<file path="src/rtl/riscv_pkg.sv">
// Shared RV32I encodings and memory-stage state type.
package riscv_pkg;

  localparam logic [6:0] OPC_LOAD   = 7'b0000011;
  localparam logic [6:0] OPC_STORE  = 7'b0100011;
  localparam logic [6:0] OPC_BRANCH = 7'b1100011;

  localparam logic [2:0] F3_B  = 3'b000;
  localparam logic [2:0] F3_H  = 3'b001;
  localparam logic [2:0] F3_W  = 3'b010;
  localparam logic [2:0] F3_BU = 3'b100;
  localparam logic [2:0] F3_HU = 3'b101;

  typedef enum logic {
    IDLE,
    WAIT
  } state_t;

endpackage

</file>
<file path="src/rtl/lsu_align.sv">
// Combinational load/store lane logic.
// Covers store strobes and replicated data, load extract and extend, and access legality.
module lsu_align
  import riscv_pkg::*;
(
  input  logic        is_load,
  input  logic        is_store,
  input  logic [2:0]  funct3,
  input  logic [1:0]  offset,
  input  logic [31:0] data,
  output logic [3:0]  wstrb,
  output logic [31:0] wdata,
  output logic        misalign,
  input  logic [2:0]  ld_funct3,
  input  logic [1:0]  ld_offset,
  input  logic [31:0] rdata,
  output logic [31:0] ld_data
);

  logic [7:0]  ld_byte;
  logic [15:0] ld_half;

  // NOTE: every output of an always_comb gets a default first so no path leaves it unassigned (no latch).
  always_comb begin
    wstrb    = 4'b0000;
    wdata    = 32'h0;
    misalign = 1'b0;
    if (is_store) begin
      case (funct3)
        F3_B: begin
          wstrb = 4'b0001 << offset;
          wdata = {4{data[7:0]}};
        end
        F3_H: begin
          wstrb    = 4'b0011 << {offset[1], 1'b0};
          wdata    = {2{data[15:0]}};
          misalign = offset[0];
        end
        F3_W: begin
          wstrb    = 4'b1111;
          wdata    = data;
          misalign = |offset;
        end
        default: misalign = 1'b1;
      endcase
    end else if (is_load) begin
      case (funct3)
        F3_B, F3_BU: misalign = 1'b0;
        F3_H, F3_HU: misalign = offset[0];
        F3_W:        misalign = |offset;
        default:     misalign = 1'b1;
      endcase
    end
  end

  assign ld_byte = rdata[{ld_offset, 3'b000} +: 8];
  assign ld_half = rdata[{ld_offset[1], 4'b0000} +: 16];

  always_comb begin
    case (ld_funct3)
      F3_B:    ld_data = {{24{ld_byte[7]}}, ld_byte};
      F3_BU:   ld_data = {24'h0, ld_byte};
      F3_H:    ld_data = {{16{ld_half[15]}}, ld_half};
      F3_HU:   ld_data = {16'h0, ld_half};
      default: ld_data = rdata;
    endcase
  end

endmodule

</file>
<file path="src/rtl/mem_access.sv">
// RV32I memory stage: drives a req/ready data port for loads and stores.
// Passes ALU results straight to write-back and stalls upstream while a transaction is open.
module mem_access
  import riscv_pkg::*;
#(
  parameter int unsigned TIMEOUT_CYCLES = 255
) (
  input  logic        clk,
  input  logic        rst,
  input  logic        in_valid,
  input  logic [6:0]  opcode,
  input  logic [2:0]  funct3,
  input  logic [4:0]  rd,
  input  logic [31:0] result,
  input  logic [31:0] data,
  output logic        stall,
  output logic        mem_req,
  output logic        mem_we,
  output logic [31:0] mem_addr,
  output logic [3:0]  mem_wstrb,
  output logic [31:0] mem_wdata,
  input  logic        mem_ready,
  input  logic [31:0] mem_rdata,
  output logic        wb_valid,
  output logic        wb_we,
  output logic [4:0]  wb_rd,
  output logic [31:0] wb_data,
  output logic        wb_err
);

  localparam logic [31:0] TIMEOUT_LAST = TIMEOUT_CYCLES - 1;

  state_t      state;
  logic [31:0] to_cnt;
  logic [2:0]  ld_funct3;
  logic [1:0]  ld_offset;
  logic [4:0]  pend_rd;

  logic        is_load, is_store, is_mem, misalign;
  logic [3:0]  wstrb;
  logic [31:0] wdata, ld_data;

  assign is_load  = (opcode == OPC_LOAD);
  assign is_store = (opcode == OPC_STORE);
  assign is_mem   = is_load || is_store;

  lsu_align u_align (
    .is_load   (is_load),
    .is_store  (is_store),
    .funct3    (funct3),
    .offset    (result[1:0]),
    .data      (data),
    .wstrb     (wstrb),
    .wdata     (wdata),
    .misalign  (misalign),
    .ld_funct3 (ld_funct3),
    .ld_offset (ld_offset),
    .rdata     (mem_rdata),
    .ld_data   (ld_data)
  );

  // Faulting accesses retire next cycle without a bus cycle, so only legal ones stall.
  assign stall = (state == WAIT) ||
                 ((state == IDLE) && in_valid && is_mem && !misalign);

  // NOTE: sequential state uses non-blocking assignments so every register samples pre-edge values.
  always_ff @(posedge clk) begin
    if (rst) begin
      state     <= IDLE;
      to_cnt    <= 32'h0;
      mem_req   <= 1'b0;
      mem_we    <= 1'b0;
      mem_addr  <= 32'h0;
      mem_wstrb <= 4'h0;
      mem_wdata <= 32'h0;
      ld_funct3 <= 3'h0;
      ld_offset <= 2'h0;
      pend_rd   <= 5'h0;
      wb_valid  <= 1'b0;
      wb_we     <= 1'b0;
      wb_rd     <= 5'h0;
      wb_data   <= 32'h0;
      wb_err    <= 1'b0;
    end else begin
      wb_valid <= 1'b0;
      wb_we    <= 1'b0;
      wb_rd    <= 5'h0;
      wb_data  <= 32'h0;
      wb_err   <= 1'b0;
      case (state)
        IDLE: begin
          if (in_valid) begin
            if (!is_mem) begin
              wb_valid <= 1'b1;
              wb_we    <= (opcode != OPC_BRANCH);
              wb_rd    <= rd;
              wb_data  <= result;
            end else if (misalign) begin
              wb_valid <= 1'b1;
              wb_err   <= 1'b1;
              wb_rd    <= rd;
            end else begin
              state     <= WAIT;
              mem_req   <= 1'b1;
              mem_we    <= is_store;
              mem_addr  <= {result[31:2], 2'b00};
              mem_wstrb <= wstrb;
              mem_wdata <= wdata;
              ld_funct3 <= funct3;
              ld_offset <= result[1:0];
              pend_rd   <= rd;
              to_cnt    <= 32'h0;
            end
          end
        end
        WAIT: begin
          if (mem_ready) begin
            state    <= IDLE;
            mem_req  <= 1'b0;
            wb_valid <= 1'b1;
            wb_rd    <= pend_rd;
            if (!mem_we) begin
              wb_we   <= 1'b1;
              wb_data <= ld_data;
            end
          end else if ((TIMEOUT_CYCLES != 0) && (to_cnt == TIMEOUT_LAST)) begin
            state    <= IDLE;
            mem_req  <= 1'b0;
            wb_valid <= 1'b1;
            wb_err   <= 1'b1;
            wb_rd    <= pend_rd;
          end else begin
            to_cnt <= to_cnt + 32'd1;
          end
        end
        default: state <= IDLE;
      endcase
    end
  end

endmodule
</file>
<file path="config.mk">
export PLATFORM = asap7
export DESIGN_NAME = mem_access
export DESIGN_NICKNAME = d
export VERILOG_FILES = /design/src/rtl/riscv_pkg.sv /design/src/rtl/lsu_align.sv /design/src/rtl/mem_access.sv
export SDC_FILE = /design/constraint.sdc
export NUM_CORES = 1
export LEC_CHECK = 0
export BUFFER_PORTS_ARGS = -buffer_cell BUFx2_ASAP7_75t_R
export CORE_UTILIZATION = 40
export CORNER = WC
export CTS_CLUSTER_SIZE = 10
export DETAILED_ROUTE_END_ITERATION = 10
export PLACE_DENSITY = 0.76
export SLEW_MARGIN = 20
export SYNTH_ARGS = -nofsm -noshare
export SYNTH_HDL_FRONTEND = slang
export SYNTH_SLANG_ARGS = --single-unit
</file>
<file path="constraint.sdc">
# times in ps, capacitances in fF
create_clock -name clk -period 470 [get_ports clk]
set_input_delay 94 -clock clk [delete_from_list [all_inputs] [get_ports clk]]
set_output_delay 94 -clock clk [all_outputs]
set_load 5 [all_outputs]
</file>
<file path="asap7_excerpts/config.mk">
# Some lines of asap7/config.mk
# A value set with ?= is a default, which the design's own settings replace.
export DONT_USE_CELLS          = *x1p*_ASAP7* *xp*_ASAP7*
export DONT_USE_CELLS          += SDF* ICG*
export IO_PLACER_H             ?= M4
export IO_PLACER_V             ?= M5
export PLACE_DENSITY ?= 0.60
export MIN_ROUTING_LAYER       ?= M2
export MIN_CLK_ROUTING_LAYER   ?= M4
export MAX_ROUTING_LAYER       ?= M7
</file>
<file path="asap7_excerpts/tech.lef">
# Some lines of asap7/lef/asap7_tech_1x_201209.lef
LAYER M1
  TYPE ROUTING ;
  DIRECTION VERTICAL ;
  PITCH 0.036 ;
  WIDTH 0.018 ;
END M1
LAYER M2
  TYPE ROUTING ;
  DIRECTION HORIZONTAL ;
  WIDTH 0.018 ;
  PITCH 0.045 0.036 ;
END M2
LAYER M3
  TYPE ROUTING ;
  DIRECTION VERTICAL ;
  PITCH 0.036 ;
  WIDTH 0.018 ;
END M3
LAYER M4
  TYPE ROUTING ;
  DIRECTION HORIZONTAL ;
  PITCH 0.048 ;
  WIDTH 0.024 ;
END M4
LAYER M5
  TYPE ROUTING ;
  DIRECTION VERTICAL ;
  PITCH 0.048 ;
  WIDTH 0.024 ;
END M5
LAYER M6
  TYPE ROUTING ;
  DIRECTION HORIZONTAL ;
  PITCH 0.064 ;
  WIDTH 0.032 ;
END M6
LAYER M7
  TYPE ROUTING ;
  DIRECTION VERTICAL ;
  PITCH 0.064 ;
  WIDTH 0.032 ;
  TYPE ROUTING ;
  DIRECTION VERTICAL ;
END M7
# Some lines of asap7/lef/asap7sc7p5t_28_R_1x_220121a.lef
SITE asap7sc7p5t
  CLASS CORE ;
  SIZE 0.054 BY 0.270 ;
END asap7sc7p5t
</file>
<file path="asap7_excerpts/setRC.tcl">
# Some lines of asap7/setRC.tcl
# kohm/um and fF/um, for estimates until the routed wires are extracted.
set_layer_rc -layer M2 -resistance 4.62311E-02 -capacitance 1.84542E-01
set_layer_rc -layer M3 -resistance 3.63251E-02 -capacitance 1.53955E-01
set_layer_rc -layer M4 -resistance 2.03083E-02 -capacitance 1.89434E-01
set_layer_rc -layer M5 -resistance 1.93005E-02 -capacitance 1.71593E-01
set_layer_rc -layer M6 -resistance 1.18619E-02 -capacitance 1.76146E-01
set_layer_rc -layer M7 -resistance 1.25311E-02 -capacitance 1.47030E-01
set_wire_rc -signal -resistance 3.23151E-02 -capacitance 1.73323E-01
set_wire_rc -clock -resistance 5.13971E-02 -capacitance 1.44549E-01
</file>
<file path="asap7_excerpts/cells.lib">
/* Parts of the Liberty data used for synthesis and timing (excerpt, values as in the source). It
   holds, for a selection of cell families, the type with the most total area after synthesis of run
   1. Some cells of the worst setup path after synthesis of run 1 are included. Delay tables are
   given for some arcs of that path, cut to the rows and columns near its slews and loads. The other
   tables are samples, cut to their first index points. Units and nominal conditions, the same in
   each file, are given once. Other cells, attributes and tables are omitted. */
/* asap7/lib/NLDM/asap7sc7p5t_AO_RVT_SS_nldm_211120.lib.gz */
library (asap7sc7p5t_AO_RVT_SS_nldm_211120) {
  delay_model : table_lookup;
  capacitive_load_unit (1,ff);
  leakage_power_unit : "1pW";
  time_unit : "1ps";
  voltage_unit : "1V";
  nom_temperature : 100;
  nom_voltage : 0.63;
  operating_conditions (PVT_0P63V_100C) {
    process : 1;
    temperature : 100;
    voltage : 0.63;
  }
  lu_table_template (delay_template_7x7_x1) {
    variable_1 : input_net_transition;
    variable_2 : total_output_net_capacitance;
  }
  cell (AO21x1_ASAP7_75t_R) {
    area : 0.08748;
    pin (Y) {
      direction : output;
      function : "(A1 * A2) + (B)";
      timing () {
        related_pin : "A2";
        timing_sense : positive_unate;
        timing_type : combinational;
        cell_fall (delay_template_7x7_x1) {
          index_1 ("20, 40");
          index_2 ("0.72, 1.44");
          values ( \
            "32.7014, 37.2763", \
            "38.4522, 42.9665" \
          );
        }
      }
    }
    pin (A1) {
      direction : input;
      capacitance : 0.514506;
      rise_capacitance : 0.514506;
      fall_capacitance : 0.50706;
    }
    pin (A2) {
      direction : input;
      capacitance : 0.528252;
      rise_capacitance : 0.528014;
      fall_capacitance : 0.528252;
    }
    pin (B) {
      direction : input;
      capacitance : 0.529141;
      rise_capacitance : 0.525341;
      fall_capacitance : 0.529141;
    }
  }
}
/* asap7/lib/NLDM/asap7sc7p5t_INVBUF_RVT_SS_nldm_220122.lib.gz */
library (asap7sc7p5t_INVBUF_RVT_SS_nldm_211120) {
  lu_table_template (delay_template_7x7_x1) {
    variable_1 : input_net_transition;
    variable_2 : total_output_net_capacitance;
  }
  power_lut_template (power_template_7x7_x1) {
    variable_1 : input_transition_time;
    variable_2 : total_output_net_capacitance;
  }
  cell (BUFx2_ASAP7_75t_R) {
    area : 0.0729;
    leakage_power () {
      value : 1885.9;
    }
    pin (Y) {
      direction : output;
      function : "A";
      internal_power () {
        related_pin : "A";
        rise_power (power_template_7x7_x1) {
          index_1 ("5, 10");
          index_2 ("1.44, 2.88");
          values ( \
            "0.136934, 0.143171", \
            "0.135041, 0.141069" \
          );
        }
      }
    }
    pin (A) {
      direction : input;
      capacitance : 0.5065;
      rise_capacitance : 0.5065;
      fall_capacitance : 0.506375;
    }
  }
  cell (BUFx6f_ASAP7_75t_R) {
    area : 0.1458;
    pin (Y) {
      direction : output;
      function : "A";
      timing () {
        related_pin : "A";
        timing_sense : positive_unate;
        timing_type : combinational;
        cell_fall (delay_template_7x7_x1) {
          index_1 ("20, 40");
          index_2 ("2.88, 5.76");
          values ( \
            "28.8082, 32.1925", \
            "35.6888, 39.0962" \
          );
        }
      }
    }
    pin (A) {
      direction : input;
      capacitance : 1.11924;
      rise_capacitance : 1.11924;
      fall_capacitance : 1.11802;
    }
  }
  cell (INVx1_ASAP7_75t_R) {
    area : 0.04374;
    leakage_power () {
      value : 707.158;
    }
    pin (Y) {
      direction : output;
      function : "!A";
    }
    pin (A) {
      direction : input;
      capacitance : 0.578766;
      rise_capacitance : 0.578766;
      fall_capacitance : 0.578112;
    }
  }
}
/* asap7/lib/NLDM/asap7sc7p5t_OA_RVT_SS_nldm_211120.lib.gz */
library (asap7sc7p5t_OA_RVT_SS_nldm_211120) {
  cell (OA211x2_ASAP7_75t_R) {
    area : 0.11664;
    leakage_power () {
      value : 2244.72;
    }
    pin (Y) {
      direction : output;
      function : "(A1 * B * C) + (A2 * B * C)";
    }
    pin (A1) {
      direction : input;
      capacitance : 0.452518;
      rise_capacitance : 0.450054;
      fall_capacitance : 0.452518;
    }
    pin (A2) {
      direction : input;
      capacitance : 0.481403;
      rise_capacitance : 0.481403;
      fall_capacitance : 0.480953;
    }
    pin (B) {
      direction : input;
      capacitance : 0.364942;
      rise_capacitance : 0.364942;
      fall_capacitance : 0.359935;
    }
    pin (C) {
      direction : input;
      capacitance : 0.375156;
      rise_capacitance : 0.375156;
      fall_capacitance : 0.368269;
    }
  }
}
/* asap7/lib/NLDM/asap7sc7p5t_SEQ_RVT_SS_nldm_220123.lib */
library (asap7sc7p5t_SEQ_RVT_SS_nldm_220123) {
  lu_table_template (delay_template_7x7) {
    variable_1 : input_net_transition;
    variable_2 : total_output_net_capacitance;
  }
  power_lut_template (passive_power_template_7x1) {
    variable_1 : input_transition_time;
  }
  cell (DFFHQNx1_ASAP7_75t_R) {
    area : 0.2916;
    leakage_power () {
      value : 3148.24;
    }
    pin (QN) {
      direction : output;
      function : "IQN";
      timing () {
        related_pin : "CLK";
        timing_sense : non_unate;
        timing_type : rising_edge;
        cell_fall (delay_template_7x7) {
          index_1 ("5, 10, 20");
          index_2 ("0.72, 1.44");
          values ( \
            "68.9433, 77.2515", \
            "70.7562, 79.0601", \
            "74.375, 82.6789" \
          );
        }
      }
    }
    pin (CLK) {
      direction : input;
      capacitance : 0.446638;
      rise_capacitance : 0.446567;
      fall_capacitance : 0.446638;
      internal_power () {
        when : "(!D * !QN)";
        fall_power (passive_power_template_7x1) {
          index_1 ("5, 10");
          values ( \
            "0.451302, 0.449199" \
          );
        }
      }
    }
    pin (D) {
      direction : input;
      capacitance : 0.524726;
      rise_capacitance : 0.524726;
      fall_capacitance : 0.518657;
    }
    ff (IQN,IQNN) {
      clocked_on : "CLK";
      next_state : "!D";
    }
  }
}
/* asap7/lib/NLDM/asap7sc7p5t_SIMPLE_RVT_SS_nldm_211120.lib.gz */
library (asap7sc7p5t_SIMPLE_RVT_SS_nldm_211120) {
  lu_table_template (delay_template_7x7_x1) {
    variable_1 : input_net_transition;
    variable_2 : total_output_net_capacitance;
  }
  cell (NAND2x1_ASAP7_75t_R) {
    area : 0.08748;
    leakage_power () {
      value : 1019.9;
    }
    pin (Y) {
      direction : output;
      function : "(!A) + (!B)";
    }
    pin (A) {
      direction : input;
      capacitance : 0.924899;
      rise_capacitance : 0.924899;
      fall_capacitance : 0.89242;
    }
    pin (B) {
      direction : input;
      capacitance : 0.924444;
      rise_capacitance : 0.924352;
      fall_capacitance : 0.924444;
    }
  }
  cell (OR5x1_ASAP7_75t_R) {
    area : 0.11664;
    pin (Y) {
      direction : output;
      function : "(A) + (B) + (C) + (D) + (E)";
      timing () {
        related_pin : "D";
        timing_sense : positive_unate;
        timing_type : combinational;
        cell_fall (delay_template_7x7_x1) {
          index_1 ("40, 80");
          index_2 ("1.44, 2.88");
          values ( \
            "82.9926, 94.1743", \
            "88.6694, 99.8168" \
          );
        }
      }
    }
    pin (A) {
      direction : input;
      capacitance : 0.483058;
      rise_capacitance : 0.483058;
      fall_capacitance : 0.480976;
    }
    pin (B) {
      direction : input;
      capacitance : 0.434739;
      rise_capacitance : 0.428503;
      fall_capacitance : 0.434739;
    }
    pin (C) {
      direction : input;
      capacitance : 0.433194;
      rise_capacitance : 0.425076;
      fall_capacitance : 0.433194;
    }
    pin (D) {
      direction : input;
      capacitance : 0.434474;
      rise_capacitance : 0.424912;
      fall_capacitance : 0.434474;
    }
    pin (E) {
      direction : input;
      capacitance : 0.47167;
      rise_capacitance : 0.461119;
      fall_capacitance : 0.47167;
    }
  }
}
</file>
## The excerpt's cells in the synthesized netlist of run 1

Cells by type:

| cell | number | area of all instances (um2) |
|---|---|---|
| DFFHQNx1 | 151 | 44.032 |
| BUFx2 | 130 | 9.477 |
| INVx1 | 155 | 6.780 |
| OA211x2 | 58 | 6.765 |
| NAND2x1 | 75 | 6.561 |
| AO21x1 | 62 | 5.424 |
| OR5x1 | 9 | 1.050 |
| BUFx6f | 3 | 0.437 |
| types not in the excerpt (27) | 353 | 38.914 |
| total | 996 | 119.439 |

## Worst setup path after synthesis of run 1, arc by arc

Ideal clock, no wire load.

| launch | value |
|---|---|
| path kind | register to register |
| launch clock arrival | 0.0 ps |

Arc by arc:

| cell | pins | edge in and out | input transition (ps) | load capacitance (fF) | arc delay (ps) |
|---|---|---|---|---|---|
| DFFHQNx1 | CLK->QN | rise->fall | 0.0 | 1.12 | 71.7 |
| BUFx6f | A->Y | fall->fall | 35.8 | 4.57 | 36.3 |
| OR3x1 | A->Y | fall->fall | 15.6 | 3.10 | 58.0 |
| OR5x1 | D->Y | fall->fall | 42.5 | 1.57 | 84.4 |
| OR3x1 | A->Y | fall->fall | 35.9 | 1.87 | 55.8 |
| OR5x1 | E->Y | fall->fall | 30.3 | 1.40 | 82.0 |
| AO21x1 | A2->Y | fall->fall | 34.1 | 0.36 | 34.5 |
| OA211x2 | B->Y | fall->fall | 12.3 | 1.12 | 53.7 |
| BUFx6f | A->Y | fall->fall | 22.9 | 0.52 | 27.0 |

| at the end point | value |
|---|---|
| arrival time | 503.4 ps |
| data required time | 462.1 ps |
| path slack | -41.3 ps |

==> results of run 1 <==
kinds of logic after synthesis:
| family | count (synthesis) |
|---|---|
| AO/OA/AOI/OAI | 279 |
| XOR/XNOR | 1 |
| buffers and inverters | 293 |
| flip-flops | 151 |
| other | 1 |
| AND/OR/NAND/NOR | 271 |
power by group:
part | total [mW] | internal (mW) | leakage (nW) | switching [mW]
clock network | 0.317 | 0.189 | 122 | 0.128
logic | 0.0703 | 0.0302 | 1530 | 0.0386
registers | 0.305 | 0.303 | 386 | 0.00113
per-layer routing:
layer	GRT usage	wire length, um	part of all wire
M7	0	0	0
M6	0	0	0
M5	0.0384	177	0.059
M4	0.0315	370	0.12
M3	0.184	1410	0.47
M2	0.215	1060	0.35
tightest hold or removal path: cells and delay by family:
family          cells  cell delay (ps)
simple gates        1               19
buf+inv             1               26
compound gates      1               15
stage by stage:
| step | utilization | setup TNS [ps] |
|---|---|---|
| 4_1_cts | 0.487 | 0 |
| 2_1_floorplan | - | -92.8 |
| 5_1_grt | 0.493 | -11.3 |
| 6_report | 0.493 | 0 |
| 3_3_place_gp | 0.465 | -24.8 |
| 3_5_place_dp | 0.465 | -71.1 |
placed cells by master, fill, tap and decap left out, types with 12 or more instances in the layout:
cell type | synthesis | routed
OAI22x1_ASAP7_75t_R | 27 | 27
AND3x1_ASAP7_75t_R | 17 | 17
OA211x2_ASAP7_75t_R | 58 | 58
OA21x2_ASAP7_75t_R | 29 | 29
AND4x1_ASAP7_75t_R | 13 | 13
OR3x1_ASAP7_75t_R | 29 | 29
AO21x1_ASAP7_75t_R | 62 | 62
AOI21x1_ASAP7_75t_R | 22 | 22
AND2x2_ASAP7_75t_R | 54 | 54
AO221x1_ASAP7_75t_R | 12 | 12
AOI22x1_ASAP7_75t_R | 19 | 19
OAI21x1_ASAP7_75t_R | 13 | 13
BUFx10_ASAP7_75t_R | 0 | 17
NAND2x1_ASAP7_75t_R | 75 | 75
DFFHQNx1_ASAP7_75t_R | 151 | 151
INVx1_ASAP7_75t_R | 155 | 153
OR4x1_ASAP7_75t_R | 26 | 26
NOR2x1_ASAP7_75t_R | 24 | 24
AO32x1_ASAP7_75t_R | 28 | 28
BUFx2_ASAP7_75t_R | 130 | 318
state kept, by name (all words and copies together), names as in the netlist, 3 cells and up:
register / count
mem_wdata: 32
wb_rd: 5
mem_wstrb: 4
pend_rd: 5
ld_funct3: 3
wb_data: 32
to_cnt: 32
mem_addr: 30
area by class of cell:
| class | count | share of cell area |
|---|---|---|
| multi-input combinational | 551 | 0.402 |
| sequential | 151 | 0.305 |
| timing repair buffer | 340 | 0.178 |
| inverter | 155 | 0.0473 |
| clock buffer | 23 | 0.0354 |
| tap | 126 | 0.0254 |
| clock inverter | 9 | 0.00605 |
| tie | 2 | 0.000605 |
Yosys cell counts, drive strengths merged, types with 9 or more instances:
cell	n	area share
AND4	13	0.011
AO21	62	0.045
OA21	29	0.025
INV	155	0.057
AO221	12	0.015
OR4	26	0.022
OR3	29	0.021
OR2	10	0.0073
AO32	28	0.027
NOR2	24	0.018
AND2	54	0.040
AND3	17	0.012
BUF	138	0.087
AOI21	22	0.021
AOI22	19	0.023
OAI22	27	0.033
NAND2	75	0.055
OAI21	13	0.013
OA211	58	0.057
OR5	9	0.0088
DFFHQN	151	0.37
worst paths after layout:
| kind | start | cells past startpoint | endpoint | slack, ps |
|---|---|---|---|---|
| max | to_cnt[13]$_SDFFE_PP0P_ | 6 | to_cnt[24]$_SDFFE_PP0P_ | 4 |
| min | result[13] | 3 | wb_data[13]$_SDFF_PP0_ | 8 |
| max reg2reg | to_cnt[13]$_SDFFE_PP0P_ | 6 | to_cnt[24]$_SDFFE_PP0P_ | 4 |
| min reg2reg | to_cnt[7]$_SDFFE_PP0P_ | 1 | to_cnt[7]$_SDFFE_PP0P_ | 95 |
repair_timing:
action	CTS	global route
hold buffers	0	16
cloned	1	0
endpoints found under the setup margin	5	16
pin swaps	0	12
setup buffers	2	9
resized for setup	5	3
hold endpoints to repair	0	16
==> results_dict.tcl, run 1 <==
set metrics [dict create \
    viasPerCell 7.23 \
    cells_along_the_critical_path "OR3x1, OR5x1, OR3x1, OR5x1, AO21x1, OA211x2" \
    timing.hold.ws_ps 7.64 \
    grt_pass1_wl_mm 4.49 \
    grt_setup_unrepaired "true" \
    clock.fmax_mhz 2150 \
    clkSinkCount 151 \
    route.vias.total 9817 \
    synth_cell_type_count 35 \
    remaining_drc_errors 0 \
    adder_cell_fraction_of_synth_area 0 \
    maxCapViolCount 0 \
    global_route.usage.total 0.0955 \
    worst_skew_pair.late_latency_ps 127 \
    cts_tree "done" \
    cts_buffers 17 \
    syn_inst 996 \
    drt_iter0_drc 249 \
    ys_dominant_reg_cell "DFFHQNx1_ASAP7_75t_R" \
    ys_seq_elements 151 \
    largest_net_degree_at_the_start_of_global_routing 53 \
    worst_path_max_delay_cell "DFFHQNx1_ASAP7_75t_R" \
    total_detailed_routing_wirelength_mm 3.02 \
    fraction_of_layout_instances_using_a_drive_strength_above_1 0.430 \
    y_dimension_of_the_die_um 19.3 \
    synth-xor-area-share 0.00134 \
    port_buffers 223 \
    yosys_warnings 1 \
    clk_root_buffer_cell "BUFx4_ASAP7_75t_R" \
    post-route-cell-area_um2 145 \
    mappedNetlistArea_um2 119 \
    critPathMaxFanout 4 \
    timing.final.hold_violations 0 \
    die-width_um 19.3 \
    place.gp.congestion 0.556 \
    path_clk_slew_ps 26 \
    cellLeakagePower_nw 2040 \
    n_antenna_cell 0 \
    final.period_utilization 0.992 \
    dp.final_hpwl_mm 2.28 \
    regArea_um2 44.0 \
    synth-simple-area-share 0.213 \
    ir_worst_vdd_mv 2.58 \
    setup_viol_count_final 0 \
    cp_capture_type "flop" \
    synth_sequential_area_ratio 0.369 \
    io_pins 226 \
    period_minus_slack_ps 466 \
    critical_path_required_ps 586 \
    critical-path-max-stage-delay_ps 91 \
    detail_route.wl_per_cell_um 2.22 \
    power_mw 0.692 \
    worst-setup-path-type "flop to flop" \
    rows 63 \
    vias_in_the_first_global_route 8832 \
    filler_cell_count 1441 \
    maxSlewHeadroom 0.464 \
    place_ws_ps -5.94 \
    report.final.slew_viol_count 0 \
    synth_comb_area_leader "compound AO/OA/AOI/OAI gates" \
    synth-async-reset-ratio 0 \
    outcome "finished, final reports clean" \
    multiInputGateArea_um2 58.2 \
    cts-root-to-sink-buffers 2 \
    avgSynthCellArea_um2 0.120 \
    core_region_area_um2 293 \
    floorplan.initialDensity 0.408 \
    die_area_um2 372 \
    postRouteAntennaNets 0 \
    iteration_count_of_the_initial_detailed_routing_pass 4 \
    crit_family "simple AND/OR/NAND/NOR gates" \
    layout-area-overhead-vs-synth_pct 21.0 \
    power_density_nw_per_um2 4790 \
    timing.hold.worst.class "input port to flop" \
    synth_compound_gate_area_share 0.272 \
    number_of_buffers_and_inverters_on_the_critical_path 0 \
    slew_at_the_pin_with_the_worst_max_slew_slack_ps 172 \
    final_cells 1357 \
    grt_overflow_total 0 \
    worst_clock_skew_ps 8.78 \
    cts.htree.levels 4 \
    final_net_count 1333 \
    placedCellCount 1297 \
    cp-start-kind "flop" \
    placed_cell_area_um2 136 \
    layout_setup_ws_ps 3.84 \
    cp_data_arrival_time_ps 582 \
]
Power figures use the tool's default switching activity.
==> run 2: changes to the inputs <==
Settings changed: CTS_CLUSTER_SIZE 10 to 20, PLACE_DENSITY 0.76 to 0.74.
Clock period 470 ps to 476 ps, I/O delays scaled along.
==> run 2 against run 1 <==
Effect of this change: the flow now finishes with violations (negative setup slack); worst setup slack lost 4.2 ps; count of clock-buffer cells in the layout unchanged; total power is 2.8% higher; critical endpoint is now to_cnt[20]$_SDFFE_PP0P_; highest routed layer unchanged.
==> results_dict.tcl, run 2 (synthesis results as in run 1) <==
set metrics [dict create \
    multiInputGateArea_um2 58.2 \
    share_seq_of_total_power 0.423 \
    port_buffers 223 \
    cpMostUsedCell "OR3x1_ASAP7_75t_R" \
    path_clk_slew_ps 28 \
    timing.hold.worst.class "input port to flop" \
    layout_setup_ws_ps -0.361 \
    die_area_um2 372 \
    clkSinkCount 151 \
    dp.final_hpwl_mm 2.28 \
    clk_root_buffer_cell "BUFx4_ASAP7_75t_R" \
    maxSlewHeadroom 0.470 \
    floorplan.initialDensity 0.408 \
    timing.hold.ws_ps 7.55 \
    slew_at_the_pin_with_the_worst_max_slew_slack_ps 169 \
    die-width_um 19.3 \
    ir_worst_vdd_mv 2.41 \
    report.final.slew_viol_count 0 \
    final_net_count 1322 \
    place.gp.congestion 0.566 \
    cellLeakagePower_nw 2050 \
    grt_overflow_total 0 \
    final.period_utilization 1.00 \
    most-common-layout-cells "BUFx2_ASAP7_75t_R, INVx1_ASAP7_75t_R, DFFHQNx1_ASAP7_75t_R" \
    grt_setup_unrepaired "true" \
    total_detailed_routing_wirelength_mm 3.01 \
    layout-area-overhead-vs-synth_pct 21.8 \
    vias_in_the_first_global_route 8937 \
    filler_cell_count 1455 \
    setup_viol_count_final 1 \
    cts_buffers 17 \
    global_route.usage.total 0.0959 \
    core_region_area_um2 293 \
    io_pins 226 \
    iteration_count_of_the_initial_detailed_routing_pass 4 \
    p_int_mw 0.540 \
    violations_in_the_final_reports "negative setup slack" \
    critical_path_required_ps 579 \
    postRouteAntennaNets 0 \
    worst_skew_pair.late_latency_ps 128 \
    fin_tns_setup_ps -0.361 \
    power_density_nw_per_um2 4890 \
    rows 63 \
    period_minus_slack_ps 476 \
    cp-start-kind "flop" \
    n_antenna_cell 0 \
    remaining_drc_errors 0 \
    netSwitchingPower_mw 0.170 \
    largest_net_degree_at_the_start_of_global_routing 53 \
    final_cells 1346 \
    cts_tree "done" \
    viasPerCell 7.33 \
    timing.final.hold_violations 0 \
    maxCapViolCount 0 \
    critPathMaxFanout 6 \
    clock.fmax_mhz 2100 \
    detail_route.wl_per_cell_um 2.24 \
    worst_clock_skew_ps 9.10 \
    cp_capture_type "flop" \
    fraction_of_layout_instances_using_a_drive_strength_above_1 0.425 \
    grt_pass1_wl_mm 4.49 \
    cts-root-to-sink-buffers 2 \
    outcome "finished with violations" \
    regArea_um2 44.0 \
    final_common_cell "BUFx2_ASAP7_75t_R" \
    clockPowerShare 0.481 \
    place_ws_ps 0.514 \
    critical-path-max-stage-delay_ps 91 \
    layout_top_registers "mem_wdata: 32 flops, to_cnt: 32 flops, wb_data: 32 flops" \
    comb_power_share 0.096 \
    worst-setup-path-type "flop to flop" \
    y_dimension_of_the_die_um 19.3 \
    route.vias.total 9869 \
    worst_path_max_delay_cell "DFFHQNx1_ASAP7_75t_R" \
    placedCellCount 1293 \
    cp_data_arrival_time_ps 580 \
    cts.htree.levels 4 \
    switching_share 0.239 \
    drt_iter0_drc 241 \
    cells_along_the_critical_path "BUFx6f, OR3x1, OR4x1, OR3x1, OR2x2, BUFx3, OAI21x1, AND3x1" \
]
==> run 2: power by group through the flow <==
stage	Combinational, mW	Sequential (mW)	Clock (mW)
after global placement	0.0667	0.311	0
after CTS	0.0673	0.301	0.345
after detailed placement	0.0670	0.311	0
final	0.0684	0.301	0.343
after global routing	0.0713	0.301	0.355
after floorplan	0.0420	0.311	0
==> run 2: area by class of cell <==
class                           instances  area share
Inverter                              155      0.0470
Tap cell                              126      0.0252
Clock buffer                           23      0.0390
Timing Repair Buffer                  329       0.173
Clock inverter                          9      0.0124
Multi-Input combinational cell        551       0.400
Tie cell                                2    0.000601
Sequential cell                       151       0.303
==> run 2: per-layer routing <==
metal  up-vias  routed length (um)  track usage  part of all wire
M1        3777                   -            -                 -
M2        5221                1070        0.217              0.36
M3         702                1420        0.187              0.47
M4         169                 344       0.0270              0.11
M5           0                 177       0.0383             0.059
M6           0                   0            0                 0
M7           -                   0            0                 0
==> run 2: worst paths after layout <==
check	from	end	slack [ps]	depth (start not counted)
max	to_cnt[0]$_SDFFE_PP0P_	to_cnt[20]$_SDFFE_PP0P_	-0.4	8
min reg2reg	to_cnt[15]$_SDFFE_PP0P_	to_cnt[15]$_SDFFE_PP0P_	93	1
min	result[26]	wb_data[26]$_SDFF_PP0_	8	2
max reg2reg	to_cnt[0]$_SDFFE_PP0P_	to_cnt[20]$_SDFFE_PP0P_	-0.4	8
==> run 2: critical path: cells and delay by family (launching register included) <==
kind	cells	cell delay (ps)
and+or+nand+nor	5	273
buffers and inverters	2	70
DFF	1	91
AOI/OAI and AO/OA	1	16
==> run 2: timing repair <==
| item | CTS | global route |
|---|---|---|
| cloned | 2 | 0 |
| setup buffers | 3 | 8 |
| hold endpoints to repair | 0 | 8 |
| setup endpoints to repair | 1 | 13 |
| pin swaps | 0 | 12 |
| resized for setup | 7 | 2 |
| hold buffers | 0 | 8 |
==> run 2: through the flow <==
step | instance area, um^2 | utilization | power [mW]
3_3_place_gp | 136 | 0.465 | 0.378
2_1_floorplan | 120 | - | 0.353
4_1_cts | 144 | 0.492 | 0.714
5_1_grt | 146 | 0.497 | 0.727
6_report | 146 | 0.497 | 0.712
3_5_place_dp | 136 | 0.465 | 0.378
